==> src/rtl/addsub_pkg.sv <==
// Shared types and constants for the 4-bit add/sub sequencer and its register file.
package addsub_pkg;

  localparam int unsigned DATA_W = 4;
  localparam int unsigned FLAG_W = 4;

  localparam int unsigned FLAG_N = 3;
  localparam int unsigned FLAG_Z = 2;
  localparam int unsigned FLAG_C = 1;
  localparam int unsigned FLAG_V = 0;

  typedef enum logic [1:0] {
    OP_ADD = 2'b00,
    OP_SUB = 2'b01,
    OP_LDI = 2'b10,
    OP_CMP = 2'b11
  } op_e;

  typedef enum logic [1:0] {
    IDLE = 2'b00,
    EXEC = 2'b01,
    WB   = 2'b10
  } state_e;

  // V compares against the operand the stage actually adds, i.e. B after the mode inversion.
  function automatic logic [FLAG_W-1:0] calc_flags(input logic [DATA_W-1:0] a,
                                                   input logic [DATA_W-1:0] b,
                                                   input logic              m,
                                                   input logic [DATA_W-1:0] result,
                                                   input logic              carry);
    logic [DATA_W-1:0] bp;
    logic [FLAG_W-1:0] f;
    bp        = b ^ {DATA_W{m}};
    f         = '0;
    f[FLAG_N] = result[DATA_W-1];
    f[FLAG_Z] = (result == '0);
    f[FLAG_C] = carry;
    f[FLAG_V] = (a[DATA_W-1] == bp[DATA_W-1]) && (result[DATA_W-1] != a[DATA_W-1]);
    return f;
  endfunction

endpackage

==> src/rtl/addsub_regfile.sv <==
// NREG x 4-bit register file: two operand read ports, a debug read port, one write port.
module addsub_regfile
  import addsub_pkg::*;
#(
  parameter int unsigned NREG = 4,
  parameter int unsigned AW   = $clog2(NREG)
) (
  input  logic              clk,
  input  logic              reset,
  input  logic              we,
  input  logic [AW-1:0]     waddr,
  input  logic [DATA_W-1:0] wdata,
  input  logic [AW-1:0]     raddr_a,
  output logic [DATA_W-1:0] rdata_a,
  input  logic [AW-1:0]     raddr_b,
  output logic [DATA_W-1:0] rdata_b,
  input  logic [AW-1:0]     raddr_d,
  output logic [DATA_W-1:0] rdata_d
);

  logic [DATA_W-1:0] regs [NREG];

  always_ff @(posedge clk or posedge reset) begin
    if (reset) begin
      for (int i = 0; i < int'(NREG); i++) begin
        regs[i] <= '0;
      end
    end else if (we) begin
      regs[waddr] <= wdata;
    end
  end

  assign rdata_a = regs[raddr_a];
  assign rdata_b = regs[raddr_b];
  assign rdata_d = regs[raddr_d];

endmodule

==> src/rtl/addsub_operand_sequencer.sv <==
// Command sequencer around the external 4-bit add/sub stage: IDLE accepts and reads operands,
// EXEC samples the stage, WB writes back and updates flags.
module addsub_operand_sequencer
  import addsub_pkg::*;
#(
  parameter int unsigned NREG = 4,
  parameter int unsigned AW   = $clog2(NREG)
) (
  input  logic              clk,
  input  logic              reset,
  input  logic              cmd_valid,
  output logic              cmd_ready,
  input  logic [1:0]        cmd_op,
  input  logic [AW-1:0]     cmd_dst,
  input  logic [AW-1:0]     cmd_srca,
  input  logic [AW-1:0]     cmd_srcb,
  input  logic [DATA_W-1:0] cmd_imm,
  output logic [DATA_W-1:0] stage_av,
  output logic [DATA_W-1:0] stage_bv,
  output logic              stage_m,
  input  logic [DATA_W-1:0] stage_result,
  input  logic              stage_cout,
  output logic              done,
  output logic [FLAG_W-1:0] flags,
  input  logic [AW-1:0]     rd_addr,
  output logic [DATA_W-1:0] rd_data
);

  state_e            state_q, state_d;
  op_e               op_q;
  logic [AW-1:0]     dst_q;
  logic [DATA_W-1:0] imm_q;
  logic [DATA_W-1:0] av_q, bv_q;
  logic              m_q;
  logic [DATA_W-1:0] result_q;
  logic              carry_q;
  logic [FLAG_W-1:0] flags_q;

  logic              accept;
  logic              we;
  logic [DATA_W-1:0] wdata;
  logic [DATA_W-1:0] rdata_a, rdata_b;
  op_e               cmd_op_e;

  assign cmd_op_e = op_e'(cmd_op);

  addsub_regfile #(
    .NREG (NREG),
    .AW   (AW)
  ) u_regfile (
    .clk     (clk),
    .reset   (reset),
    .we      (we),
    .waddr   (dst_q),
    .wdata   (wdata),
    .raddr_a (cmd_srca),
    .rdata_a (rdata_a),
    .raddr_b (cmd_srcb),
    .rdata_b (rdata_b),
    .raddr_d (rd_addr),
    .rdata_d (rd_data)
  );

  always_comb begin
    state_d   = state_q;
    cmd_ready = 1'b0;
    done      = 1'b0;
    we        = 1'b0;
    wdata     = result_q;
    unique case (state_q)
      IDLE: begin
        cmd_ready = ~reset;
        if (cmd_valid) state_d = EXEC;
      end
      EXEC: state_d = WB;
      WB: begin
        done    = 1'b1;
        we      = (op_q != OP_CMP);
        wdata   = (op_q == OP_LDI) ? imm_q : result_q;
        state_d = IDLE;
      end
      default: state_d = IDLE;
    endcase
  end

  assign accept = (state_q == IDLE) && cmd_valid;

  always_ff @(posedge clk or posedge reset) begin
    if (reset) begin
      state_q  <= IDLE;
      op_q     <= OP_ADD;
      dst_q    <= '0;
      imm_q    <= '0;
      av_q     <= '0;
      bv_q     <= '0;
      m_q      <= 1'b0;
      result_q <= '0;
      carry_q  <= 1'b0;
      flags_q  <= '0;
    end else begin
      state_q <= state_d;
      // Operands are read at accept time, so dst==src uses the pre-write value.
      if (accept) begin
        op_q  <= cmd_op_e;
        dst_q <= cmd_dst;
        imm_q <= cmd_imm;
        av_q  <= rdata_a;
        bv_q  <= rdata_b;
        m_q   <= (cmd_op_e == OP_SUB) || (cmd_op_e == OP_CMP);
      end
      if (state_q == EXEC) begin
        result_q <= stage_result;
        carry_q  <= stage_cout;
      end
      if ((state_q == WB) && (op_q != OP_LDI)) begin
        flags_q <= calc_flags(av_q, bv_q, m_q, result_q, carry_q);
      end
    end
  end

  assign stage_av = av_q;
  assign stage_bv = bv_q;
  assign stage_m  = m_q;
  assign flags    = flags_q;

endmodule
==> config.mk <==
export PLATFORM = ihp-sg13g2
export DESIGN_NAME = addsub_operand_sequencer
export DESIGN_NICKNAME = d
export VERILOG_FILES = /design/src/rtl/addsub_pkg.sv /design/src/rtl/addsub_regfile.sv /design/src/rtl/addsub_operand_sequencer.sv
export SDC_FILE = /design/constraint.sdc
export NUM_CORES = 1
export LEC_CHECK = 0
export ABC_AREA = 1
export BUFFER_PORTS_ARGS = -buffer_cell sg13g2_buf_4
export CAP_MARGIN = 10
export CORE_ASPECT_RATIO = 1.25
export CORE_MARGIN = 25
export CORE_UTILIZATION = 53
export DETAILED_ROUTE_END_ITERATION = 10
export GPL_ROUTABILITY_DRIVEN = 0
export GPL_TIMING_DRIVEN = 0
export PLACE_DENSITY = 0.78
export SLEW_MARGIN = 30
export SYNTH_ARGS = -nofsm -noshare
export SYNTH_HDL_FRONTEND = slang
export SYNTH_HIERARCHICAL = 1
export SYNTH_SLANG_ARGS = --single-unit
==> constraint.sdc <==
create_clock -name clk -period 1 [get_ports clk]
set_input_delay 0.1 -clock clk [delete_from_list [all_inputs] [get_ports clk]]
set_output_delay 0.1 -clock clk [all_outputs]
set_load 0.02 [all_outputs]
==> flow_summary.json, run 1 <==
{
  "status": "finished, violations left",
  "violations": "setup timing",
  "finalPower_mw": 6.03,
  "drv_fanout": 0,
  "wl_per_cell_um": 23.1,
  "grt_antenna_before_repair": 0,
  "crit_required_ns": 1.11,
  "p_per_area_nw_per_um2": 1140,
  "drv_cap": 0,
  "yosysTopAreaCell": "dfrbpq_1",
  "relSlewSlack": 0.899,
  "hold-worst-slack_ns": 0.0315,
  "combPwrFrac": 0.290,
  "fmax_mhz": 981,
  "synth_common_cells": "nand2_1, nor2_1, dfrbpq_1, inv_1, nand3_1",
  "power.share.switching": 0.271,
  "clock_path_buffers": 2,
  "grt_max_degree": 9,
  "worst_pin_slew_ns": 0.252,
  "setup_violations": 5,
  "skew_ns": 0.00504,
  "synth_cell_types": 20,
  "fin_area_um2": 5310,
  "p_sw_mw": 1.63,
  "num_rows": 26,
  "gr-total-overflow": 0,
  "tapCellCount": 0,
  "path_delay_family": "buffers and inverters",
  "antennaDiodeCount": 0,
  "start_kind": "flip-flop",
  "synth_top_area_share": 0.486,
  "end_kind": "flip-flop",
  "synth_cells": 306,
  "yosysMostFrequentCell": "nand2_1",
  "crit_top_cell": "nand3_1",
  "cts_buffers": 9,
  "worstPathArrival_ns": 1.13,
  "p_seq_frac": 0.589,
  "crit_slowest_cell": "dfrbpq_2",
  "dieArea_um2": 19800,
  "slew_viol_final": 0,
  "synth_warnings": 4,
  "setup_ws_ns": -0.0194,
  "netlist_area_um2": 4330,
  "path_buf_inv": 4,
  "via_count": 2113,
  "place_area_um2": 5000,
  "hpwl_um": 6910,
  "peakVddDrop_uv": 10100,
  "numClockSinks": 43,
  "drtAntennaViolNets": 0,
  "post-route-drc-count": 0,
  "clk_latency_ns": 0.23,
  "synth_fp_nets": 328,
  "port_buffers": 40,
  "crit_path_max_fanout": 8,
  "area_growth_pct": 22.6,
  "synth_top_cells_by_area": "dfrbpq_1, nand2_1, nor2_1, mux2_1, inv_1",
  "htreeDepth": 3,
  "drt_pre_antenna_iters": 4,
  "crit_type": "flip-flop to flip-flop",
  "worstHoldPathType": "input pin to flip-flop",
  "drive_above_1_share": 0.215,
  "ioPinCount": 41,
  "grt_setup_unrepaired": "yes",
  "fin_crit_sh": 1.02,
  "clkSlewWorstSetupHoldPaths_ns": 0.05,
  "synth.avg_cell_area_um2": 14.2,
  "cts_tree": "built",
  "grtUsageTotal": 0.0623,
  "intPower_mw": 4.39,
  "worst_path_largest_cell_delay_ns": 0.20,
  "grt_pass1_wl_um": 13300,
  "synth_flop_cell": "dfrbpq_1",
  "coreArea_um2": 7880,
  "cts_root_buf": "buf_4",
  "hold_viol": 0,
  "hold_buffers": 0,
  "die_x_um": 131,
  "clockPowerShare": 0.122,
  "start_util": 0.550,
  "grt_pass1_vias": 1967,
  "ys_ff_latch": 43,
  "period_minus_slack_ns": 1.02,
  "worstPathCellList": "inv_4, nand2_2, inv_2, nand3_1, buf_4, o21ai_1, buf_2, nand3_1, nand2_1",
  "p_leak_nw": 190,
  "avgViaCountPerCell": 5.47,
  "nets": 405,
  "drtIter0Drc": 106,
  "dieHeight_um": 151,
  "ys_seq_area_frac": 0.486,
  "wl_um": 8900
}
==> path summary, 6_finish.rpt <==
check                                                     from                        endpoint  slack (ns)  depth (start not counted)
worst max-delay path                    state_q[0]$_DFFE_PP0P_  u_regfile/regs[15]$_DFFE_PP0P_       -0.02                          9
worst min-delay path                           stage_result[1]         result_q[1]$_DFFE_PP0P_        0.03                          3
worst max register to register          state_q[0]$_DFFE_PP0P_  u_regfile/regs[15]$_DFFE_PP0P_       -0.02                          9
worst min register to register  u_regfile/regs[15]$_DFFE_PP0P_  u_regfile/regs[15]$_DFFE_PP0P_        0.30                          2
max in group asynchronous                                reset             carry_q$_DFFE_PP0P_        0.28                          4
min in group asynchronous                                reset            dst_q[0]$_DFFE_PP0P_        0.14                          2
==> power by group through the flow <==
stage | combinational [mW] | clock [mW] | sequential (mW)
CTS | 1.71 | 0.743 | 3.56
global route | 1.93 | 0.812 | 3.61
finish | 1.75 | 0.733 | 3.55
floorplan | 0.911 | 0 | 3.56
global placement | 1.61 | 0 | 3.56
detailed placement | 1.67 | 0 | 3.58
==> stage by stage <==
step           std cells   util  setup TNS [ns]  setup WS [ns]
2_1_floorplan        306      -               0         0.0211
3_3_place_gp         346  0.623          -0.771        -0.0633
3_5_place_dp         358  0.635           -1.15        -0.0845
4_1_cts              377  0.661         -0.0233        -0.0124
5_1_grt              386  0.674           -1.01        -0.0990
6_report             386  0.674         -0.0534        -0.0194
==> worst register-to-register path, stage delays in order (launching register included) <==
cell and delay (ns):
dfrbpq_2 0.20, inv_4 0.03, nand2_2 0.06, inv_2 0.04, nand3_1 0.08, buf_4 0.11
o21ai_1 0.13, buf_2 0.12, nand3_1 0.08, nand2_1 0.05
==> logic make-up (layout without fill, tap and decap cells) <==
logic type	count (synthesis)	after routing	synth area share
DFF	43	43	0.486
and+or+nand+nor	194	194	0.340
xor gates and xnor gates	2	2	0.00670
AOI/OAI and AO/OA	18	18	0.0390
buffers and inverters	37	117	0.0779
muxes	12	12	0.0503
==> flip-flops by register name, indices dropped and copies added, names as in the netlist <==
signal and count:
stage_bv 4, imm_q 4, dst_q 2, u_regfile/regs 16, stage_av 4, op_q 1, state_q 2, stage_m 1
flags 4, result_q 4, carry_q 1
==> layout by cell type (no fill, tap or decap) <==
cell type,synthesis,routed
xnor2_1,1,1
nor2b_1,12,12
nand3_1,16,16
nor2_2,2,4
dfrbpq_2,0,4
buf_2,3,10
buf_16,2,2
a21oi_2,1,4
nor3_1,1,1
nor2_1,48,46
buf_4,3,52
a21oi_1,10,7
o21ai_1,7,7
xor2_1,1,1
inv_4,1,1
nand2_2,1,2
inv_2,0,3
mux2_1,12,12
dfrbpq_1,43,39
inv_1,27,29
nand2_1,114,113
inv_8,1,1
buf_1,0,19
==> layer usage <==
metal | routed length (um) | GRT usage
Metal2 | 4980 | 0.173
Metal3 | 3510 | 0.0868
Metal4 | 418 | 0.00191
Metal5 | 0 | 0
==> layout make-up <==
type	instances	area (um2)
Clock inverter	5	27.2
Fill cell	408	2570
Sequential cell	43	2110
Clock buffer	9	131
Buffer	8	161
Timing Repair Buffer	66	782
Inverter	29	181
Multi-Input combinational cell	226	1910
==> repair_timing <==
item / 4_1_cts / 5_1_grt
setup buffers: 5 / 9
setup endpoints to repair: 24 / 23
resized for setup: 6 / 12
pin swaps: 2 / 17
Note: power is estimated with default switching activity, not from simulation.
==> run 2: changes to the inputs <==
--- a/config.mk
+++ b/config.mk
@@ -9,13 +9,13 @@
 export BUFFER_PORTS_ARGS = -buffer_cell sg13g2_buf_4
 export CAP_MARGIN = 10
 export CORE_ASPECT_RATIO = 1.25
-export CORE_MARGIN = 25
+export CORE_MARGIN = 22
 export CORE_UTILIZATION = 53
 export DETAILED_ROUTE_END_ITERATION = 10
 export GPL_ROUTABILITY_DRIVEN = 0
 export GPL_TIMING_DRIVEN = 0
 export PLACE_DENSITY = 0.78
-export SLEW_MARGIN = 30
+export SLEW_MARGIN = 20
 export SYNTH_ARGS = -nofsm -noshare
 export SYNTH_HDL_FRONTEND = slang
 export SYNTH_HIERARCHICAL = 1
==> run 2 against run 1 <==
- the run still ends with setup timing unresolved
- sequential power is essentially flat
- hold slack better by 0.0019 ns
- combinational power up 2%
- count of clock-buffer cells in the layout is the same
- design area increased by 1.2%
- worst setup slack worse by 0.020 ns
- critical path type unchanged
- critical endpoint is now u_regfile/regs[14]$_DFFE_PP0P_
==> flow_summary.json, run 2 (synthesis results as in run 1) <==
{
  "status": "finished, violations left",
  "violations": "setup timing",
  "post-route-util": 0.678,
  "p_leak_nw": 191,
  "grt_antenna_before_repair": 0,
  "setup_ws_ns": -0.0396,
  "hold_viol": 0,
  "dieHeight_um": 145,
  "slew_viol_final": 0,
  "relSlewSlack": 0.905,
  "gr-total-overflow": 0,
  "period_minus_slack_ns": 1.04,
  "drv_cap": 0,
  "worstPathArrival_ns": 1.15,
  "grt_pass1_wl_um": 13400,
  "largest_reg_flops": 16,
  "r2r_end": "u_regfile/regs[14]$_DFFE_PP0P_",
  "nets": 408,
  "path_delay_family": "simple AND/OR/NAND/NOR gates",
  "drv_fanout": 0,
  "cts_tree": "built",
  "fin_area_um2": 5380,
  "avgViaCountPerCell": 5.56,
  "htreeDepth": 3,
  "clkSlewWorstSetupHoldPaths_ns": 0.05,
  "drive_above_1_share": 0.221,
  "start_util": 0.546,
  "grt_max_degree": 9,
  "port_buffers": 40,
  "peakVddDrop_uv": 14400,
  "fmax_mhz": 962,
  "crit_type": "flip-flop to flip-flop",
  "worst_pin_slew_ns": 0.237,
  "crit_required_ns": 1.11,
  "reg2reg_depth": 9,
  "hold_depth": 3,
  "post-route-drc-count": 0,
  "cts_root_buf": "buf_4",
  "hold_buffers": 0,
  "fin_crit_sh": 1.04,
  "ioPinCount": 41,
  "coreArea_um2": 7930,
  "num_rows": 26,
  "drtIter0Drc": 158,
  "cts_buffers": 9,
  "area_growth_pct": 24.1,
  "wl_per_cell_um": 22.4,
  "end_kind": "flip-flop",
  "skew_ns": 0.00760,
  "min_from": "stage_result[3]",
  "hpwl_um": 6600,
  "start_kind": "flip-flop",
  "p_per_area_nw_per_um2": 1130,
  "path_buf_inv": 4,
  "grt_pass1_vias": 2063,
  "clock_path_buffers": 2,
  "tapCellCount": 0,
  "layout_common_cells": "nand2_1, buf_4, nor2_1",
  "final_common_cell": "nand2_1",
  "top_register": "u_regfile/regs",
  "hold-worst-slack_ns": 0.0334,
  "grtUsageTotal": 0.0686,
  "crit_path_max_fanout": 7,
  "worstPathCellList": "inv_4, nand2_2, inv_2, nand3_1, buf_4, buf_1, a21oi_2, nand3_1, nand2_1",
  "r2r-start": "state_q[0]$_DFFE_PP0P_",
  "drtAntennaViolNets": 0,
  "crit_slowest_cell": "dfrbpq_2",
  "holdPathEnd": "result_q[3]$_DFFE_PP0P_",
  "drt_pre_antenna_iters": 4,
  "worstHoldPathType": "input pin to flip-flop",
  "antennaDiodeCount": 0,
  "die_x_um": 125,
  "wl_um": 8720,
  "reg2reg_slack_ns": -0.04,
  "dieArea_um2": 18100,
  "grt_setup_unrepaired": "yes",
  "setup_violations": 11,
  "numClockSinks": 43,
  "clk_latency_ns": 0.23,
  "place_area_um2": 5000,
  "worst_path_largest_cell_delay_ns": 0.20,
  "crit_top_cell": "nand3_1",
  "via_count": 2161
}
run 2: cell types whose count changed in the layout (fill, tap and decap cells not counted):
cell | previous run | this run
buf_1 | 19 | 23
nand2_1 | 113 | 109
nand2_2 | 2 | 6
buf_2 | 10 | 7
buf_8 | 0 | 2
inv_1 | 29 | 30
inv_2 | 3 | 2
nor2_1 | 46 | 45
nor2_2 | 4 | 5
run 2: how the worst max path moves through the flow:
stage / slack [ns] / from / cells past startpoint / to
floorplan: 0.02 / state_q[1]$_DFFE_PP0P_ / 7 / u_regfile/regs[15]$_DFFE_PP0P_
global placement: -0.06 / state_q[1]$_DFFE_PP0P_ / 7 / u_regfile/regs[12]$_DFFE_PP0P_
detailed placement: -0.12 / reset / 5 / dst_q[1]$_DFFE_PP0P_
CTS: -0.01 / state_q[0]$_DFFE_PP0P_ / 8 / u_regfile/regs[12]$_DFFE_PP0P_
global route: -0.13 / state_q[0]$_DFFE_PP0P_ / 10 / u_regfile/regs[8]$_DFFE_PP0P_
finish: -0.04 / state_q[0]$_DFFE_PP0P_ / 9 / u_regfile/regs[14]$_DFFE_PP0P_
run 2: cell type report:
cell class | count | area, um2
inverters | 29 | 180
clock inverters | 5 | 27.2
fillers | 423 | 2550
flip-flops and latches | 43 | 2110
clock buffers | 9 | 131
plain buffers | 8 | 161
repair buffers | 69 | 831
multi-input cells | 226 | 1930
run 2: where the power goes:
part	switching [mW]	total (mW)	internal, mW
clock network	0.380	0.726	0.346
logic	0.893	1.79	0.901
registers	0.347	3.53	3.19
run 2: stage by stage:
step	std cells	worst slack, ns	power (mW)	setup TNS (ns)
after detailed placement	358	-0.123	5.22	-1.99
final	389	-0.0396	6.05	-0.232
after global routing	389	-0.128	6.39	-1.73
after global placement	346	-0.0554	5.16	-0.630
after CTS	380	-0.0126	5.99	-0.0126
after floorplan	306	0.0211	4.47	0
run 2: per-layer routing:
layer,vias to the layer above,GRT usage,wire [um]
Metal5,-,0,0
Metal4,0,0,454
Metal3,65,0.0922,3590
Metal2,955,0.195,4680
Metal1,1141,-,-
run 2: worst min-delay path, cell delays in order:
cell and delay, ns:
buf_4 0.06, nand2_1 0.04, o21ai_1 0.04
run 2: what timing repair did:
item / in CTS / in global routing
setup buffers: 8 / 9
pin swaps: 2 / 16
gates resized for setup: 6 / 18
gates cloned: 0 / 0
setup endpoints to repair: 23 / 20
==> run 3: changes to the inputs <==
==> constraint.sdc (replaced) <==
create_clock -name clk -period 1 [get_ports clk]
set_input_delay 0.2 -clock clk [delete_from_list [all_inputs] [get_ports clk]]
set_output_delay 0.2 -clock clk [all_outputs]
set_load 0.02 [all_outputs]
==> run 3 against run 2 <==
- the flow still finishes with violations (setup timing)
- global-route usage is essentially flat
- wire length increased by 2.6%
- combinational power grew 10%
- critical path type unchanged
- critical endpoint is now u_regfile/regs[15]$_DFFE_PP0P_
==> flow_summary.json, run 3 (synthesis results as in run 1) <==
{
  "hold_depth": 3,
  "placed_cells": 358,
  "drv_fanout": 0,
  "num_rows": 26,
  "drtAntennaViolNets": 0,
  "top_register": "u_regfile/regs",
  "area_growth_pct": 28.3,
  "worst_pin_slew_ns": 0.242,
  "fill_cells": 408,
  "drive_above_1_share": 0.280,
  "fmax_mhz": 945,
  "hold_viol": 0,
  "numClockSinks": 43,
  "p_leak_nw": 184,
  "crit_type": "flip-flop to flip-flop",
  "cts_buffers": 9,
  "final_common_cell": "nand2_1",
  "setup_violations": 11,
  "via_count": 2169,
  "coreArea_um2": 7930,
  "drv_cap": 0,
  "grt_antenna_before_repair": 0,
  "worstPathArrival_ns": 1.17,
  "die_x_um": 125,
  "p_sw_mw": 1.68,
  "hpwl_um": 6600,
  "p_per_area_nw_per_um2": 1120,
  "clock_path_buffers": 2,
  "violations": "setup timing",
  "start_util": 0.546,
  "dieArea_um2": 18100,
  "avgViaCountPerCell": 5.42,
  "reg2reg_depth": 11,
  "port_buffers": 40,
  "antennaDiodeCount": 0,
  "htreeDepth": 3,
  "hold_buffers": 0,
  "power.share.switching": 0.269,
  "gr-total-overflow": 0,
  "wl_per_cell_um": 22.4,
  "skew_ns": 0.00635,
  "wl_um": 8950,
  "fin_cells": 400,
  "post-route-util": 0.701,
  "crit_path_max_fanout": 6,
  "intPower_mw": 4.56,
  "clk_latency_ns": 0.23,
  "grt_pass1_vias": 2085,
  "period_minus_slack_ns": 1.06,
  "setup_ws_ns": -0.0578,
  "grt_pass1_wl_um": 13500,
  "largest_reg_flops": 16,
  "combPwrFrac": 0.317,
  "cts_tree": "built",
  "fin_crit_sh": 1.06,
  "grt_setup_unrepaired": "yes",
  "status": "finished, violations left",
  "tapCellCount": 0,
  "clkSlewWorstSetupHoldPaths_ns": 0.05,
  "start_kind": "flip-flop",
  "drtIter0Drc": 113,
  "p_seq_frac": 0.566,
  "grt_max_degree": 9,
  "post-route-drc-count": 0,
  "clockPowerShare": 0.117,
  "cts_root_buf": "buf_4",
  "crit_required_ns": 1.11,
  "drt_pre_antenna_iters": 4,
  "end_kind": "flip-flop",
  "place_ws_ns": -0.223,
  "worstHoldPathType": "input pin to flip-flop",
  "relSlewSlack": 0.903,
  "layout_common_cells": "nand2_1, buf_4, nor2_1",
  "nets": 419,
  "dieHeight_um": 145,
  "slew_viol_final": 0,
  "setup_tns_ns": -0.336,
  "ioPinCount": 41,
  "grtUsageTotal": 0.0690,
  "peakVddDrop_uv": 14400
}
## run 3: metal layers
layer / GRT usage / routed length (um)
Metal5: 0 / 0
Metal2: 0.196 / 5010
Metal3: 0.0926 / 3520
Metal4: 0 / 413
## run 3: repair_timing
item / CTS / global route
resized for setup: 17 / 38
setup endpoints to repair: 27 / 31
pin swaps: 2 / 11
setup buffers: 8 / 20
cloned: 0 / 0
## run 3: worst max-delay path: stages (launching register included)
cell	delay [ns]
dfrbpq_2	0.20
inv_4	0.03
nand2_2	0.04
inv_2	0.03
nand3_1	0.05
buf_4	0.12
buf_1	0.09
nand2_1	0.06
o21ai_1	0.05
buf_2	0.13
nand3_1	0.08
nand2_1	0.05
## run 3: power groups by stage
stage          sequential (mW)  combinational, mW  clock, mW
2_1_floorplan             3.56              0.911          0
3_3_place_gp              3.56               1.61          0
3_5_place_dp              3.56               1.66          0
4_1_cts                   3.55               1.72      0.743
5_1_grt                   3.58               2.17      0.818
6_report                  3.53               1.97      0.731
## run 3: final timing paths
check | startpoint | to | slack, ns
max in group asynchronous | reset | dst_q[1]$_DFFE_PP0P_ | 0.13
worst min-delay path | stage_result[3] | result_q[3]$_DFFE_PP0P_ | 0.13
worst max register to register | state_q[0]$_DFFE_PP0P_ | u_regfile/regs[15]$_DFFE_PP0P_ | -0.06
worst max-delay path | state_q[0]$_DFFE_PP0P_ | u_regfile/regs[15]$_DFFE_PP0P_ | -0.06
min in group asynchronous | reset | result_q[0]$_DFFE_PP0P_ | 0.38
worst min register to register | carry_q$_DFFE_PP0P_ | flags[1]$_DFFE_PP0P_ | 0.30
## run 3: stage by stage
| stage | hold slack (ns) | cell area, um2 | power [mW] |
|---|---|---|---|
| 3_5_place_dp | 0.284 | 5000 | 5.22 |
| 6_report | 0.128 | 5560 | 6.23 |
| 2_1_floorplan | 0.266 | 4330 | 4.47 |
| 3_3_place_gp | 0.276 | 4910 | 5.16 |
| 5_1_grt | 0.105 | 5560 | 6.56 |
| 4_1_cts | 0.124 | 5260 | 6.02 |
## run 3: layout make-up
class	count	area, um2	area share
Buffer	8	161	0.0291
Timing Repair Buffer	80	958	0.172
Multi-Input combinational cell	226	1950	0.351
Sequential cell	43	2140	0.385
Clock buffer	9	131	0.0235
Inverter	29	192	0.0346
Clock inverter	5	27.2	0.00490
